--- src/rtl/fifo_arb_pkg.sv ---
// Shared types and constants for the FIFO write-port arbiter.
package fifo_arb_pkg;

    typedef enum logic {
        IDLE  = 1'b0,
        BURST = 1'b1
    } burst_state_t;

    localparam int DEFAULT_DATA_WIDTH = 8;

    // Increment with wrap at n; n need not be a power of two.
    function automatic int wrap_inc(input int p, input int n);
        return (p + 1 >= n) ? 0 : p + 1;
    endfunction

endpackage

--- src/rtl/fifo_write_arbiter_if.sv ---
// Requester/FIFO-side bundle of the write arbiter; slave = arbiter, master = environment.
interface fifo_write_arbiter_if
    import fifo_arb_pkg::*;
#(
    parameter int NUM_REQ    = 4,
    parameter int DATA_WIDTH = DEFAULT_DATA_WIDTH
);
    localparam int IDX_W = $clog2(NUM_REQ);

    logic [NUM_REQ-1:0]            req;
    logic [NUM_REQ*DATA_WIDTH-1:0] req_data;
    logic [NUM_REQ-1:0]            grant;
    logic                          mem_full;
    logic                          write_en;
    logic [DATA_WIDTH-1:0]         data_in;
    logic [IDX_W-1:0]              grant_id;

    modport slave (
        input  req, req_data, mem_full,
        output grant, write_en, data_in, grant_id
    );

    modport master (
        output req, req_data, mem_full,
        input  grant, write_en, data_in, grant_id
    );

endinterface

--- src/rtl/fifo_write_arbiter_rr_pick.sv ---
// Combinational round-robin selector: first set request at or above rr_ptr, with wrap.
module rr_pick #(
    parameter int NUM_REQ = 4,
    parameter int IDX_W   = $clog2(NUM_REQ)
) (
    input  logic [NUM_REQ-1:0] req,
    input  logic [IDX_W-1:0]   rr_ptr,
    output logic [NUM_REQ-1:0] grant,
    output logic [IDX_W-1:0]   idx,
    output logic               any
);

    int             j;
    logic [IDX_W-1:0] cand;

    always_comb begin
        grant = '0;
        idx   = '0;
        any   = 1'b0;
        j     = 0;
        cand  = '0;
        for (int k = 0; k < NUM_REQ; k++) begin
            j = int'(rr_ptr) + k;
            if (j >= NUM_REQ) begin
                j = j - NUM_REQ;
            end
            cand = IDX_W'(j);
            if (!any && req[cand]) begin
                any         = 1'b1;
                grant[cand] = 1'b1;
                idx         = cand;
            end
        end
    end

endmodule

--- src/rtl/fifo_write_arbiter.sv ---
// Round-robin arbiter feeding the async FIFO write port from NUM_REQ requesters.
// Optional burst mode: define FIFO_WRITE_ARB_BURST_EN.
module fifo_write_arbiter
    import fifo_arb_pkg::*;
#(
    parameter int NUM_REQ    = 4,
    parameter int DATA_WIDTH = DEFAULT_DATA_WIDTH,
    parameter int BURST_LEN  = 4
) (
    input  logic                 write_clk,
    input  logic                 reset,
    fifo_write_arbiter_if.slave  arb_if
);
    localparam int IDX_W = $clog2(NUM_REQ);

    if (NUM_REQ < 2 || NUM_REQ > 8 || BURST_LEN < 1) begin : g_param_check
        $error("fifo_write_arbiter: NUM_REQ must be 2..8 and BURST_LEN >= 1");
    end

    function automatic logic [IDX_W-1:0] next_ptr(input logic [IDX_W-1:0] p);
        return IDX_W'(wrap_inc(int'(p), NUM_REQ));
    endfunction

    logic                  write_en_q, write_en_d;
    logic [DATA_WIDTH-1:0] data_q, data_d;
    logic [IDX_W-1:0]      grant_id_q, grant_id_d;
    logic [IDX_W-1:0]      rr_ptr_q, rr_ptr_d;

    logic                  can_accept;
    logic [NUM_REQ-1:0]    req_mask;
    logic [NUM_REQ-1:0]    req_eff;
    logic [NUM_REQ-1:0]    pick_grant;
    logic [IDX_W-1:0]      pick_idx;
    logic                  pick_any;

    // A held word blocks new grants only while the FIFO refuses it.
    assign can_accept = !write_en_q || !arb_if.mem_full;
    assign req_eff    = can_accept ? (arb_if.req & req_mask) : '0;

    rr_pick #(
        .NUM_REQ (NUM_REQ),
        .IDX_W   (IDX_W)
    ) u_rr_pick (
        .req    (req_eff),
        .rr_ptr (rr_ptr_q),
        .grant  (pick_grant),
        .idx    (pick_idx),
        .any    (pick_any)
    );

    assign arb_if.grant    = pick_grant;
    assign arb_if.write_en = write_en_q;
    assign arb_if.data_in  = data_q;
    assign arb_if.grant_id = grant_id_q;

    always_comb begin
        write_en_d = write_en_q;
        data_d     = data_q;
        grant_id_d = grant_id_q;
        if (can_accept) begin
            if (pick_any) begin
                write_en_d = 1'b1;
                data_d     = arb_if.req_data[pick_idx*DATA_WIDTH +: DATA_WIDTH];
                grant_id_d = pick_idx;
            end else begin
                write_en_d = 1'b0;
            end
        end
    end

    always_ff @(posedge write_clk or posedge reset) begin
        if (reset) begin
            write_en_q <= 1'b0;
            data_q     <= '0;
            grant_id_q <= '0;
            rr_ptr_q   <= '0;
        end else begin
            write_en_q <= write_en_d;
            data_q     <= data_d;
            grant_id_q <= grant_id_d;
            rr_ptr_q   <= rr_ptr_d;
        end
    end

`ifdef FIFO_WRITE_ARB_BURST_EN
    // state | meaning
    // IDLE  | round-robin over all requesters from rr_ptr
    // BURST | only owner_q may be granted, up to BURST_LEN words
    localparam int CNT_W = $clog2(BURST_LEN + 1);

    burst_state_t      state_q, state_d;
    logic [CNT_W-1:0]  count_q, count_d;
    logic [IDX_W-1:0]  owner_q, owner_d;

    always_comb begin
        req_mask = '1;
        if (state_q == BURST) begin
            req_mask          = '0;
            req_mask[owner_q] = 1'b1;
        end
    end

    always_comb begin
        state_d  = state_q;
        count_d  = count_q;
        owner_d  = owner_q;
        rr_ptr_d = rr_ptr_q;
        case (state_q)
            IDLE: begin
                if (pick_any) begin
                    owner_d = pick_idx;
                    if (BURST_LEN <= 1) begin
                        rr_ptr_d = next_ptr(pick_idx);
                    end else begin
                        state_d = BURST;
                        count_d = CNT_W'(1);
                    end
                end
            end
            BURST: begin
                // Owner dropping req in an accept cycle ends the burst with no grant.
                if (can_accept) begin
                    if (pick_any && (int'(count_q) + 1 < BURST_LEN)) begin
                        count_d = count_q + CNT_W'(1);
                    end else begin
                        state_d  = IDLE;
                        count_d  = '0;
                        rr_ptr_d = next_ptr(owner_q);
                    end
                end
            end
            default: state_d = IDLE;
        endcase
    end

    always_ff @(posedge write_clk or posedge reset) begin
        if (reset) begin
            state_q <= IDLE;
            count_q <= '0;
            owner_q <= '0;
        end else begin
            state_q <= state_d;
            count_q <= count_d;
            owner_q <= owner_d;
        end
    end
`else
    assign req_mask = '1;

    always_comb begin
        rr_ptr_d = rr_ptr_q;
        if (pick_any) begin
            rr_ptr_d = next_ptr(pick_idx);
        end
    end
`endif

endmodule

--- src/flat_wrapper.sv ---
// flat-port wrapper written by rule: the top's interface ports become plain ports
module fifo_write_arbiter_flat import fifo_arb_pkg::*;
#(
    parameter int NUM_REQ    = 4,
    parameter int DATA_WIDTH = DEFAULT_DATA_WIDTH,
    parameter int BURST_LEN  = 4
)
  (write_clk, reset, arb_if_req, arb_if_req_data, arb_if_mem_full, arb_if_grant, arb_if_write_en, arb_if_data_in, arb_if_grant_id);
  fifo_write_arbiter_if #(.NUM_REQ(NUM_REQ), .DATA_WIDTH(DATA_WIDTH)) arb_if_i ();
  input  logic write_clk;
  input  logic reset;
  input wire logic [$bits(arb_if_i.req)-1:0] arb_if_req;
  input wire logic [$bits(arb_if_i.req_data)-1:0] arb_if_req_data;
  input wire logic [$bits(arb_if_i.mem_full)-1:0] arb_if_mem_full;
  output wire logic [$bits(arb_if_i.grant)-1:0] arb_if_grant;
  output wire logic [$bits(arb_if_i.write_en)-1:0] arb_if_write_en;
  output wire logic [$bits(arb_if_i.data_in)-1:0] arb_if_data_in;
  output wire logic [$bits(arb_if_i.grant_id)-1:0] arb_if_grant_id;
  assign arb_if_i.req = arb_if_req;
  assign arb_if_i.req_data = arb_if_req_data;
  assign arb_if_i.mem_full = arb_if_mem_full;
  assign arb_if_grant = arb_if_i.grant;
  assign arb_if_write_en = arb_if_i.write_en;
  assign arb_if_data_in = arb_if_i.data_in;
  assign arb_if_grant_id = arb_if_i.grant_id;
  fifo_write_arbiter #(.NUM_REQ(NUM_REQ), .DATA_WIDTH(DATA_WIDTH), .BURST_LEN(BURST_LEN)) u_core (.write_clk(write_clk), .reset(reset), .arb_if(arb_if_i));
endmodule
--- config.mk ---
export PLATFORM = asap7
export DESIGN_NAME = fifo_write_arbiter_flat
export DESIGN_NICKNAME = d
export VERILOG_FILES = /design/src/rtl/fifo_arb_pkg.sv /design/src/rtl/fifo_write_arbiter_if.sv /design/src/rtl/fifo_write_arbiter_rr_pick.sv /design/src/rtl/fifo_write_arbiter.sv /design/src/flat_wrapper.sv
export SDC_FILE = /design/constraint.sdc
export NUM_CORES = 1
export LEC_CHECK = 0
export ABC_AREA = 1
export BUFFER_PORTS_ARGS = -buffer_cell BUFx2_ASAP7_75t_R
export CAP_MARGIN = 20
export CORE_AREA = 1 1 7.9 8.1
export CORNER = BC
export DETAILED_ROUTE_END_ITERATION = 8
export DIE_AREA = 0 0 8.9 9.1
export PLACE_DENSITY_LB_ADDON = 0.1
export RECOVER_POWER = 100
export SLEW_MARGIN = 20
export SYNTH_ARGS = -nofsm -noshare
export SYNTH_HDL_FRONTEND = slang
export SYNTH_HIERARCHICAL = 1
export SYNTH_MINIMUM_KEEP_SIZE = 0
export SYNTH_SLANG_ARGS = --single-unit
--- constraint.sdc ---
# times in ps, capacitances in fF
create_clock -name write_clk -period 440 [get_ports write_clk]
set_input_delay 44 -clock write_clk [delete_from_list [all_inputs] [get_ports write_clk]]
set_output_delay 44 -clock write_clk [all_outputs]
set_load 5 [all_outputs]
# After elaboration in Yosys (flattened, before gate mapping)
# Cells that the tools add are included.
dict set report op_classes {
  n_mux 35
  n_addsub 8
  n_bitwise 3
  shift 1
  n_lt_le_gt_ge 13
  n_reduce_logical 14
}
# cell n
set ops {}
lappend ops {{32-bit by 6-bit variable part select with 8-bit output} 1}
lappend ops {{4-bit two-way mux} 5}
lappend ops {{2-bit two-way mux} 9}
lappend ops {{1-bit two-way mux} 13}
lappend ops {{3-bit >= comparator (second input constant)} 4}
lappend ops {{2-bit by 3-bit < comparator with 1-bit output (second input constant)} 4}
lappend ops {{4-bit bitwise OR} 3}
lappend ops {{1-bit binary-select mux with 2-bit select} 4}
lappend ops {{1-bit demux with 2-bit select} 4}
lappend ops {{2-bit by 1-bit >= comparator with 1-bit output (second input constant)} 4}
lappend ops {{2-bit by 1-bit subtractor with 2-bit output (second input constant)} 4}
lappend ops {{1-bit logical AND} 7}
lappend ops {{2-bit by 1-bit adder with 3-bit output (second input constant)} 2}
lappend ops {{2-bit by 2-bit adder with 3-bit output (second input constant)} 2}
lappend ops {{1-bit logical NOT} 5}
lappend ops {{2-bit by 3-bit >= comparator with 1-bit output (second input constant)} 1}
lappend ops {{2-bit AND reduction} 1}
lappend ops {{1-bit logical OR} 1}
dict set report word_totals {
  output_inout_bits 15
  register_bits 13
  input_bits 39
  elab_cells 78
}

# Longest topological paths before layout
# Gate-level depths: netlist (run 1).
dict set report logic_depth {
  word_depth 18
  ltp_mapped 16
  depth_no_buf 14
}

# Modules after synthesis
# Netlist (run 1), hierarchy kept.
# mod area_per_inst_um2 n_inst cells_per_inst seq_area_each_um2
set by_module_without_submodules {}
lappend by_module_without_submodules {fifo_write_arbiter 15.630 1 122 4.928}
lappend by_module_without_submodules {rr_pick 8.588 1 80 0.000}

# Worst setup path after synthesis (run 1)
# No wires, ideal clock.
dict set report synth_timing {
  path_type {reg-to-reg}
  startpoint {register u_core.write_en_q, in the netlist u_core/arb_if.write_en}
  endpoint {register u_core.data_q[1], in the netlist u_core/arb_if.data_in[1]}
  t_arrival_ps 256.2
  stages_incl_launch_ff 14
  slack_ps 168.9
  path_buffers 1
  synth_period_minus_slack_ps 271.1
  t_required_ps 425.1
  setup_ps 14.9
  cell_sequence {DFFASRHQNx1 > OA21x2 > INVx1 > NAND2x1 > NAND2x1 > NAND2x1 > AOI21x1 > NAND2x2 > NAND2x1 > BUFx6f > OAI21x1 > INVx3 > OAI21x1 > NAND2x2}
}
dict set report synth_via {
  elab_chain_len 16
  word_cells_on_any_way 27
  cone_classes {shift: 1; mux: 17; reduce/logical: 9}
}
# item line_no
set synth_rtl {}
lappend synth_rtl {{start, declared} fifo_write_arbiter.sv:24} ;# logic write_en_q, write_en_d;
lappend synth_rtl {{start signal, assigned} fifo_write_arbiter.sv:78} ;# write_en_q <= write_en_d;
lappend synth_rtl {{1-bit logical NOT (*)} fifo_write_arbiter.sv:37} ;# assign can_accept = !write_en_q || !arb_if.mem_full;
lappend synth_rtl {{1-bit logical OR (*)} fifo_write_arbiter.sv:37}
lappend synth_rtl {{4-bit two-way mux (*)} fifo_write_arbiter.sv:38} ;# assign req_eff = can_accept ? (arb_if.req & req_mask) : '0;
lappend synth_rtl {{net u_core.req_eff[1]} fifo_write_arbiter.sv:31} ;# logic [NUM_REQ-1:0] req_eff;
lappend synth_rtl {{1-bit binary-select mux with 2-bit select} fifo_write_arbiter_rr_pick.sv:28} ;# if (!any && req[cand]) begin
lappend synth_rtl {{1-bit two-way mux (implied by the code)} fifo_write_arbiter_rr_pick.sv:28}
lappend synth_rtl {{1-bit two-way mux} fifo_write_arbiter_rr_pick.sv:28}
lappend synth_rtl {{1-bit logical NOT} fifo_write_arbiter_rr_pick.sv:28}
lappend synth_rtl {{[... 2 more ...]} --}
lappend synth_rtl {{1-bit logical NOT} fifo_write_arbiter_rr_pick.sv:28}
lappend synth_rtl {{1-bit logical AND} fifo_write_arbiter_rr_pick.sv:28}
lappend synth_rtl {{1-bit two-way mux} fifo_write_arbiter_rr_pick.sv:28}
lappend synth_rtl {{1-bit logical NOT} fifo_write_arbiter_rr_pick.sv:28}
lappend synth_rtl {{1-bit logical AND} fifo_write_arbiter_rr_pick.sv:28}
lappend synth_rtl {{1-bit two-way mux (*)} fifo_write_arbiter_rr_pick.sv:28}
lappend synth_rtl {{net u_core.pick_any} fifo_write_arbiter.sv:34} ;# logic pick_any;
lappend synth_rtl {{2-bit AND reduction (no line) (*)} --}
lappend synth_rtl {{end signal, assigned} fifo_write_arbiter.sv:79} ;# data_q <= data_d;
lappend synth_rtl {{end, declared} fifo_write_arbiter.sv:25} ;# logic [DATA_WIDTH-1:0] data_q, data_d;
# Mark *: on every way through the listed nets, which the timed path passes. The rest lies on a longest branch. The select of a mux whose other input is x is not followed.
# A chain may end at the register's enable or synchronous reset.

# Final worst setup path (run 1)
dict set report layout_timing {
  startpoint {register u_core.rr_ptr_q[0]}
  endpoint {register u_core.data_q[3], in the netlist u_core/arb_if.data_in[3]}
}
dict set report layout_via {
  elab_chain_len 15
  word_cells_on_any_way 39
  cone_classes {add/sub: 7; order compare: 4; shift: 1; mux: 20; reduce/logical: 7}
}
# item line_no
set layout_rtl {}
lappend layout_rtl {{start, declared} fifo_write_arbiter.sv:27} ;# logic [IDX_W-1:0] rr_ptr_q, rr_ptr_d;
lappend layout_rtl {{start signal, assigned} fifo_write_arbiter.sv:81} ;# rr_ptr_q <= rr_ptr_d;
lappend layout_rtl {{branches (longest 13 deep; another with 2-bit by 1-bit adder with 3-bit output)} --}
lappend layout_rtl {{2-bit two-way mux (*)} fifo_write_arbiter_rr_pick.sv:28}
lappend layout_rtl {{net u_core.pick_idx[0]} fifo_write_arbiter.sv:33} ;# logic [IDX_W-1:0] pick_idx;
lappend layout_rtl {{32-bit by 6-bit variable part select with 8-bit output (*)} fifo_write_arbiter.sv:63} ;# data_d = arb_if.req_data[pick_idx*DATA_WIDTH +: DATA_WIDTH];
# Mark *: on every way through the listed nets, which the timed path passes. The select of a mux whose other input is x is not followed.

==> summary.md, run 1 <==
| Metric | Value |
|---|---|
| HP Start | arb_if_req_data[13] |
| DRC viols | 0 |
| #FFs+latches synth | 13 |
| Status | completed |
| TNS Setup | 0 ps |
| GP Congestion | 0.525 |
| Hold Path Class | in -> reg |
| Post-route ant nets | 0 |
| Final Non-Filler Cells | 316 |
| Hold Worst Slack | 26.2 ps |
| WP data arrival | 383 ps |
| Gr usage total | 0.0700 |
| Reg area | 4.93 sq um |
| Ys flop type | DFFASRHQNx1 |
| Share of the synthesized area in the top cell type | 0.203 |
| Synthesized area per cell | roughly 0.12 sq um |
| Worst Skew | 1.91 ps |
| Clock latency on the worst-skew pair | a little over 30 ps |
| First-pass GRT wire length | approximately 730 um |
| Ranking of synthesized cells by area | DFFASRHQNx1 (20%), NAND2x1 (13%), NOR2x1 (12%) |
| Data required, critical path | between 400 and 500 ps |
| Hold-critical path depth | 3 |
| Type of origin of the critical path | register |
| Worst Setup SP | u_core/rr_ptr_q[0] |
| Flop-to-flop setup slack | 74 ps |
| IO Pins | 54 |
| Worst R2R Start | u_core/rr_ptr_q[0] |
| CTS tree | built |
| Clock Sinks | 13 |
| Die width | between 8 and 9 um |
| RSZ-0062 raised after global routing | false |
| Cells after synthesis | 202 |
| Via count | around 1800 |
| Clock Tree Root | BUFx2 |
| Post-CTS Resized | 0 |
| Fmax | ~2700 MHz |
| Gr ovfl total | 0 |
| Routed vias/inst | 5.64 |
| Port bufs | 53 |
| Clock Tree Buf Depth | 2 |
| H-tree levels | 1 |
| Largest net degree at the start of global routing | 19 |
| Multi-input gate area | approximately 16 sq um |
| Worst r2r path cells | 13 |
| Die area | ~81 sq um |
| Register area share after synthesis | 0.203 |
| Sink of the worst hold path | u_core/arb_if.data_in[5] |
| Detailed placer's ending HPWL | 362 um |
| R2r endpoint | u_core/arb_if.data_in[3] |
| Area Growth Syn to Fin | 19.6% |
| Yosys cell types | 25 |
| Slew @ Worst Pin | approximately 140 ps |
| DRT Pass-1 Iters | 4 |
| Max Cap Violations | 0 |
| Core Box Area | slightly below 50 sq um |
| Min Tclk post-route | 366 ps |
| Share of layout cells above drive strength 1 | 0.337 |
| FFs w/ async S/R, synth | 1.00 |
| Tcrit/Tclk final | 0.832 |
| Core Rows | 26 |
| Netlist Area Pre-Place | 24.2 sq um |
| Synth area leader | DFFASRHQNx1 |
| Pins Over Slew Limit | 0 |
| Most numerous cell in the Yosys netlist | NAND2x1 |
| Final nets | a little over 300 |
| Final worst setup slack | approximately 74 ps |
| Worst-path fanout max | 10 |
| Syn. warnings | 34 |
| Vias in the first global route | about 1800 |
| CTS Buf Count | 3 |
| Critical path type | reg -> reg |
| Die height | 9.10 um |
| Most common library cells after synthesis | NAND2x1 (36), NOR2x1 (32), OAI21x1 (23) |
| Initial Utilization | 0.503 |
| Wire length per cell | 1.35 um |
| Clock transition at path regs | 18 ps |
| Slew headroom | 0.571 |
| Initial drt markers | 16 |
| Ant. Diodes | 0 |
| Pre-CTS WS | 99.2 ps |
| Dpl cells | 312 |
| Final Hold Viols | 0 |
| Final setup vio count | 0 |
| Postcts setup bufs | 0 |
| # fillers | 312 |
| CP endpoint kind | register |
| Hold_buf cts | 0 |
| Final wirelength | 428 um |
## layout by cell type (no fill, tap or decap)
master,count
BUFx2,59
NAND2x1,36
NOR2x1,33
OAI21x1,23
INVx1,20
AOI21x1,16
DFFASRHQNx1,13
TIEHIx1,13
NAND3x1,12
OA21x2,8
NAND2x2,7
AND2x2,5
AO21x1,5
INVx2,2
INVx3,2
OR2x2,2
AOI22x1,2
INVx8,1
XOR2x2,1
BUFx3,1
XOR2x1,1
XNOR2x2,1
AND3x1,1
## registers in the layout (all words and copies together), names as in the netlist
signal / flops
u_core/arb_if.write_en: 1
u_core/rr_ptr_q: 2
u_core/arb_if.grant_id: 2
u_core/arb_if.data_in: 8
## layer usage
metal | track usage | up-vias | routed length, um
M4 | 0.0324 | 26 | 46
M6 | 0 | 0 | 0
M3 | 0.136 | 105 | 194
M1 | - | 747 | -
M5 | 0.0183 | 0 | 19
M7 | 0 | - | 0
M2 | 0.154 | 903 | 167
## worst max-delay path: stages, from the launching register on
cell and delay [ps]:
DFFASRHQNx1 46, INVx1 38, BUFx2 38, AOI21x1 19
NAND2x1 14, OAI21x1 18, NOR2x1 30, NOR2x1 15
AOI22x1 43, BUFx2 41, NAND2x1 11, AOI21x1 10
OAI21x1 13, NAND2x2 9
## final cells by class
cell class,count,share of cell area
clock buffer,4,0.0101
inverter,25,0.0443
timing repair buffer,56,0.141
tap,52,0.0524
sequential,13,0.170
tie,13,0.0196
multi-input combinational,153,0.562
## how the worst max path moves through the flow
stage                               endpoint  cells after the start  slack [ps]
detailed placement  u_core/arb_if.data_in[3]                     13          99
CTS                 u_core/arb_if.data_in[3]                     13          96
global placement    u_core/arb_if.data_in[3]                     13         102
finish              u_core/arb_if.data_in[3]                     13          74
global route        u_core/arb_if.data_in[3]                     13          63
floorplan           u_core/arb_if.data_in[1]                     13         169
## stage by stage
| step | utilization | area [sq um] |
|---|---|---|
| 4_1_cts | 0.603 | 29.0 |
| 3_3_place_gp | 0.597 | 28.8 |
| 2_1_floorplan | - | 24.7 |
| 6_report | 0.601 | 29.0 |
| 3_5_place_dp | 0.597 | 28.8 |
| 5_1_grt | 0.601 | 29.0 |
## kinds of logic after synthesis
kind of cell,share of synthesized area
AO/OA/AOI/OAI,0.252
XOR/XNOR,0.0205
buffers and inverters,0.120
flip-flops,0.203
other,0.00181
AND/OR/NAND/NOR,0.402
Power of run 1 is left out: the tool's default activity adds up to more than one toggle a clock period on the data nets, which glitch-free logic cannot reach.
==> inputs of run 2 (changes only) <==
--- a/config.mk
+++ b/config.mk
@@ -8,10 +8,10 @@
 export ABC_AREA = 1
 export BUFFER_PORTS_ARGS = -buffer_cell BUFx2_ASAP7_75t_R
 export CAP_MARGIN = 20
-export CORE_AREA = 1 1 7.9 8.1
+export CORE_AREA = 1 1 8.2 8.4
 export CORNER = BC
 export DETAILED_ROUTE_END_ITERATION = 8
-export DIE_AREA = 0 0 8.9 9.1
+export DIE_AREA = 0 0 9.2 9.4
 export PLACE_DENSITY_LB_ADDON = 0.1
 export RECOVER_POWER = 100
 export SLEW_MARGIN = 20
==> constraint.sdc (replaced) <==
# times in ps, capacitances in fF
create_clock -name write_clk -period 330 [get_ports write_clk]
set_input_delay 33 -clock write_clk [delete_from_list [all_inputs] [get_ports write_clk]]
set_output_delay 33 -clock write_clk [all_outputs]
set_load 5 [all_outputs]
==> run 2 against run 1 <==
Compared with the run above:
- core utilization shrank 3.1 points
- count of clock-buffer cells in the layout is the same
- die area is 6.8% higher
- critical path depth unchanged
- sequential share of layout area shrank 0.40 points
- register-to-register slack worse by 60 ps
- worst setup slack worse by 60 ps
- global-route usage fell by 0.083 points
- via count down 0.39%
- first-iteration DRC count rose by 19%
- cell area increased by 2.4%
- largest cell class unchanged
==> summary.md, run 2 (same netlist as run 1, synthesis figures left out) <==
| Metric | Value |
|---|---|
| Status | completed |
| Die area | ~86 sq um |
| Clock Sinks | 13 |
| Clock Tree Buf Depth | 2 |
| Type of origin of the critical path | register |
| H-tree levels | 1 |
| Via count | 1774 |
| Largest register FFs | 8 |
| Data required, critical path | 348 ps |
| Vias in the first global route | 1796 |
| Gr ovfl total | 0 |
| Detailed placer's ending HPWL | 400 um |
| Reg area | 4.93 sq um |
| M4 WL post-DR | 39 um |
| Gr usage total | 0.0692 |
| CTS Buf Count | 3 |
| Fmax | 3170 MHz |
| Tcrit/Tclk final | 0.956 |
| WP data arrival | 334 ps |
| Die height | roughly 9.4 um |
| Die width | slightly above 9 um |
| Core Rows | 27 |
| DRT Pass-1 Iters | 2 |
| Worst-path fanout max | 11 |
| DRC viols | 0 |
| Area Growth Syn to Fin | 22.5% |
| Final wirelength | around 460 um |
| CP endpoint kind | register |
| Most frequent cells in the layout | BUFx2 (60), NAND2x1 (36), NOR2x1 (32) |
| Critical path type | reg -> reg |
| Initial Utilization | 0.466 |
| Slew headroom | 0.733 |
| Multi-input gate area | 16.3 sq um |
| M3 wire len | between 200 and 250 um |
| Postcts setup bufs | 0 |
| TNS Setup | 0 ps |
| Max Cap Violations | 0 |
| GP Congestion | 0.535 |
| RSZ-0062 raised after global routing | false |
| Largest net degree at the start of global routing | 19 |
| Final Hold Viols | 0 |
| Routed M2 length | between 150 and 200 um |
| Clock latency on the worst-skew pair | 31 ps |
| Core Box Area | 52.0 sq um |
| Post-CTS Resized | 0 |
| Commonest non-fill, non-tap cell in the layout | BUFx2 |
| First-pass GRT wire length | 787 um |
| Final nets | 310 |
| Clock transition at path regs | about 17 ps |
| Worst Skew | 2.08 ps |
| Hold_buf cts | 0 |
| Initial drt markers | 19 |
| Wire length per cell | 1.42 um |
| IO Pins | 54 |
| Clock Tree Root | BUFx2 |
| Slew @ Worst Pin | roughly 85 ps |
| Post-route ant nets | 0 |
| CTS tree | built |
| # fillers | 313 |
| Ant. Diodes | 0 |
| Port bufs | 53 |
| Hold Path Class | in -> reg |
| Min Tclk post-route | 316 ps |
| Share of layout cells above drive strength 1 | 0.359 |
| Final setup vio count | 0 |
| Routed vias/inst | 5.48 |
| Flop-to-flop setup slack | ~14 ps |
| Pins Over Slew Limit | 0 |
run 2: changes by cell type in the layout (fill, tap and decap cells not counted), sizes merged:
cell,change
BUF,+6
run 2: layout make-up:
class	count	share of cell area
Multi-Input combinational cell	153	0.551
Sequential cell	13	0.166
Timing Repair Buffer	62	0.157
Tap cell	54	0.0531
Inverter	25	0.0438
Tie cell	13	0.0192
Clock buffer	4	0.00983
run 2: final timing paths:
path	start	to	depth (start not counted)
setup / recovery	u_core/arb_if.write_en	u_core/arb_if.data_in[7]	13
hold / removal	arb_if_req_data[8]	u_core/arb_if.data_in[0]	3
setup reg to reg	u_core/arb_if.write_en	u_core/arb_if.data_in[7]	13
hold reg to reg	u_core/arb_if.grant_id[1]	u_core/arb_if.grant_id[1]	2
max in group asynchronous	reset	u_core/arb_if.data_in[2]	2
min in group asynchronous	reset	u_core/arb_if.data_in[7]	2
run 2: critical path, stage by stage, from the launching register on:
cell and delay, ps:
DFFASRHQNx1 57, OA21x2 29, INVx1 13, AOI21x1 13
NAND2x1 14, OAI21x1 20, NOR2x2 21, NOR2x1 13
AOI22x1 39, BUFx3 35, NAND2x1 10, AOI21x1 11
OAI21x1 12, NAND2x2 9
run 2: layer usage:
layer  global-route usage  part of all wire
M2                  0.142              0.38
M3                  0.141              0.48
M4                 0.0326             0.085
M5                 0.0194             0.048
M6                      0                 0
M7                      0                 0
run 2: through the flow:
step / cells / util / setup slack (ps) / area [sq um] / hold WS [ps]
floorplan: 214 / - / 58.9 / 24.7 / 35.3
global placement: 320 / 0.566 / 15.5 / 29.4 / 48.0
detailed placement: 320 / 0.566 / 12.3 / 29.4 / 47.8
CTS: 324 / 0.571 / 9.97 / 29.7 / 14.6
global route: 324 / 0.571 / 3.00 / 29.7 / 14.7
finish: 324 / 0.571 / 14.5 / 29.7 / 15.2
Power of run 2 is left out for the same reason.
==> inputs of run 3 (changes only) <==
--- a/config.mk
+++ b/config.mk
@@ -10,6 +10,7 @@
 export CAP_MARGIN = 20
 export CORE_AREA = 1 1 8.2 8.4
 export CORNER = BC
+export CTS_BUF_LIST = BUFx16f_ASAP7_75t_R
 export DETAILED_ROUTE_END_ITERATION = 8
 export DIE_AREA = 0 0 9.2 9.4
 export PLACE_DENSITY_LB_ADDON = 0.1
==> run 3 against run 2 <==
Compared with the run above:
- critical path depth unchanged
- flip-flop and latch count unchanged
- clock skew down 1.1 ps
- via count up 0.45%
- count of clock-buffer cells in the layout down 1
- sequential share of layout area down 0.39 points
- first-iteration DRC count unchanged
- global-route usage about the same
- die area unchanged
- cell area up 2.4%
- non-clock buffer count unchanged
- fmax up 0.56%
==> summary.md, run 3 (same netlist as run 1, synthesis figures left out) <==
| Metric | Value |
|---|---|
| Status | completed |
| Top sig layer | M5 |
| CP top delay family | compound AO/OA/AOI/OAI gates |
| Clock Tree Root | BUFx16f |
| Hold Path Class | in -> reg |
| Worst-path fanout max | 11 |
| CP endpoint kind | register |
| Ant. Diodes | 0 |
| Dpl cells | 320 |
| DRT Pass-1 Iters | 2 |
| CTS tree | built |
| DP Area | 29.4 sq um |
| Gr ovfl total | 0 |
| Slew @ Worst Pin | around 85 ps |
| Max Cap Violations | 0 |
| Most frequent cells in the layout | BUFx2 (56), NAND2x1 (36), NOR2x1 (32) |
| Core Box Area | 52.0 sq um |
| Die height | ~9.4 um |
| Largest net degree at the start of global routing | 19 |
| Port bufs | 53 |
| Area Growth Syn to Fin | 25.4% |
| Slew headroom | 0.736 |
| H-tree levels | 1 |
| Commonest non-fill, non-tap cell in the layout | BUFx2 |
| Initial drt markers | 19 |
| Data required, critical path | 344 ps |
| Clock transition at path regs | 7 ps |
| WP data arrival | 327 ps |
| Tcrit/Tclk final | 0.951 |
| DRC viols | 0 |
| Via count | 1782 |
| Min Tclk post-route | 314 ps |
| Clock Sinks | 13 |
| M3 wire len | approximately 230 um |
| Final Hold Viols | 0 |
| Vias in the first global route | about 1800 |
| Final instance area | 30.4 sq um |
| Pre-CTS WS | 12.3 ps |
| M4 WL post-DR | 39 um |
| Worst path max stage delay | 54 ps |
| Detailed placer's ending HPWL | 400 um |
| Final worst setup slack | between 15 and 20 ps |
| Routed vias/inst | ~5.5 |
| TNS Setup | 0 ps |
| Die area | 86.5 sq um |
| RSZ-0062 raised after global routing | false |
| Critical path type | reg -> reg |
| CTS Buf Count | 3 |
| Routed M2 length | roughly 170 um |
| Worst Skew | 0.966 ps |
| Largest register FFs | 8 |
| Die width | between 9 and 10 um |
| Type of origin of the critical path | register |
| Post-route ant nets | 0 |
| Initial Utilization | 0.466 |
| GP Congestion | between 0.5 and 0.6 |
| Crit path buf inv count | 2 |
| Wire length per cell | 1.43 um |
| IO Pins | 54 |
| Core Rows | 27 |
| Fmax | around 3200 MHz |
| Final nets | 310 |
| Final Non-Filler Cells | 324 |
| First-pass GRT wire length | around 790 um |
| Clock Tree Buf Depth | 2 |
| Final wirelength | approximately 460 um |
| Gr usage total | 0.0694 |
| Final setup vio count | 0 |
| Worst path cell trace | OA21x2, INVx1, AOI21x1, NAND2x1, OAI21x1, NOR2x2, NOR2x1, AOI22x1, BUFx3, NAND2x1, AOI21x1, OAI21x1, NAND2x2 |
| Clock latency on the worst-skew pair | 27 ps |
| Pins Over Slew Limit | 0 |
| CP max-delay cell | DFFASRHQNx1 |
| Share of layout cells above drive strength 1 | 0.356 |
[run 3: cell types whose count changed in the layout (fill, tap and decap cells not counted), sizes merged]
| cell | previous run | this run |
|---|---|---|
| BUF | 66 | 65 |
| INV | 25 | 26 |
[run 3: per-stage QoR]
step                hold slack, ps   util
CTS                           20.5  0.585
global placement              48.0  0.566
detailed placement            47.8  0.566
finish                        20.8  0.584
global route                  20.9  0.584
floorplan                     35.3      -
[run 3: repair_timing]
item | 4_1_cts | 5_1_grt
setup buffers | 0 | 0
hold buffers | 0 | 0
endpoints found under the hold margin | 0 | 0
gates resized for setup | 0 | 1
endpoints found under the setup margin | 0 | 2
[run 3: area by class of cell]
| class | count | area [sq um] |
|---|---|---|
| multi-input combinational | 153 | 16.3 |
| clock buffer | 3 | 0.962 |
| inverter | 25 | 1.30 |
| tie | 13 | 0.569 |
| fill | 308 | 21.6 |
| sequential | 13 | 4.93 |
| clock inverter | 1 | 0.0437 |
| timing repair buffer | 62 | 4.67 |
| tap | 54 | 1.57 |
[run 3: worst paths after layout]
path	depth (start not counted)	startpoint	to	slack, ps
max in group asynchronous	2	reset	u_core/arb_if.data_in[4]	291
worst max register to register	13	u_core/arb_if.write_en	u_core/arb_if.data_in[7]	16
worst min register to register	2	u_core/arb_if.grant_id[1]	u_core/arb_if.grant_id[1]	48
worst min-delay path	3	arb_if_req_data[8]	u_core/arb_if.data_in[0]	21
worst max-delay path	13	u_core/arb_if.write_en	u_core/arb_if.data_in[7]	16
min in group asynchronous	2	reset	u_core/arb_if.data_in[7]	23
[run 3: routing by layer]
layer / global-route usage / vias to the layer above
M1: - / 759
M2: 0.142 / 911
M3: 0.141 / 87
M4: 0.0326 / 25
M5: 0.0209 / 0
M6: 0 / 0
M7: 0 / -
[run 3: worst register-to-register path: cells and delay by family, from the launching register on]
kind	cells	stage delay, ps
simple gates	5	70
flops	1	54
buf+inv	2	49
compound gates	6	126
Power of run 3 is left out for the same reason.
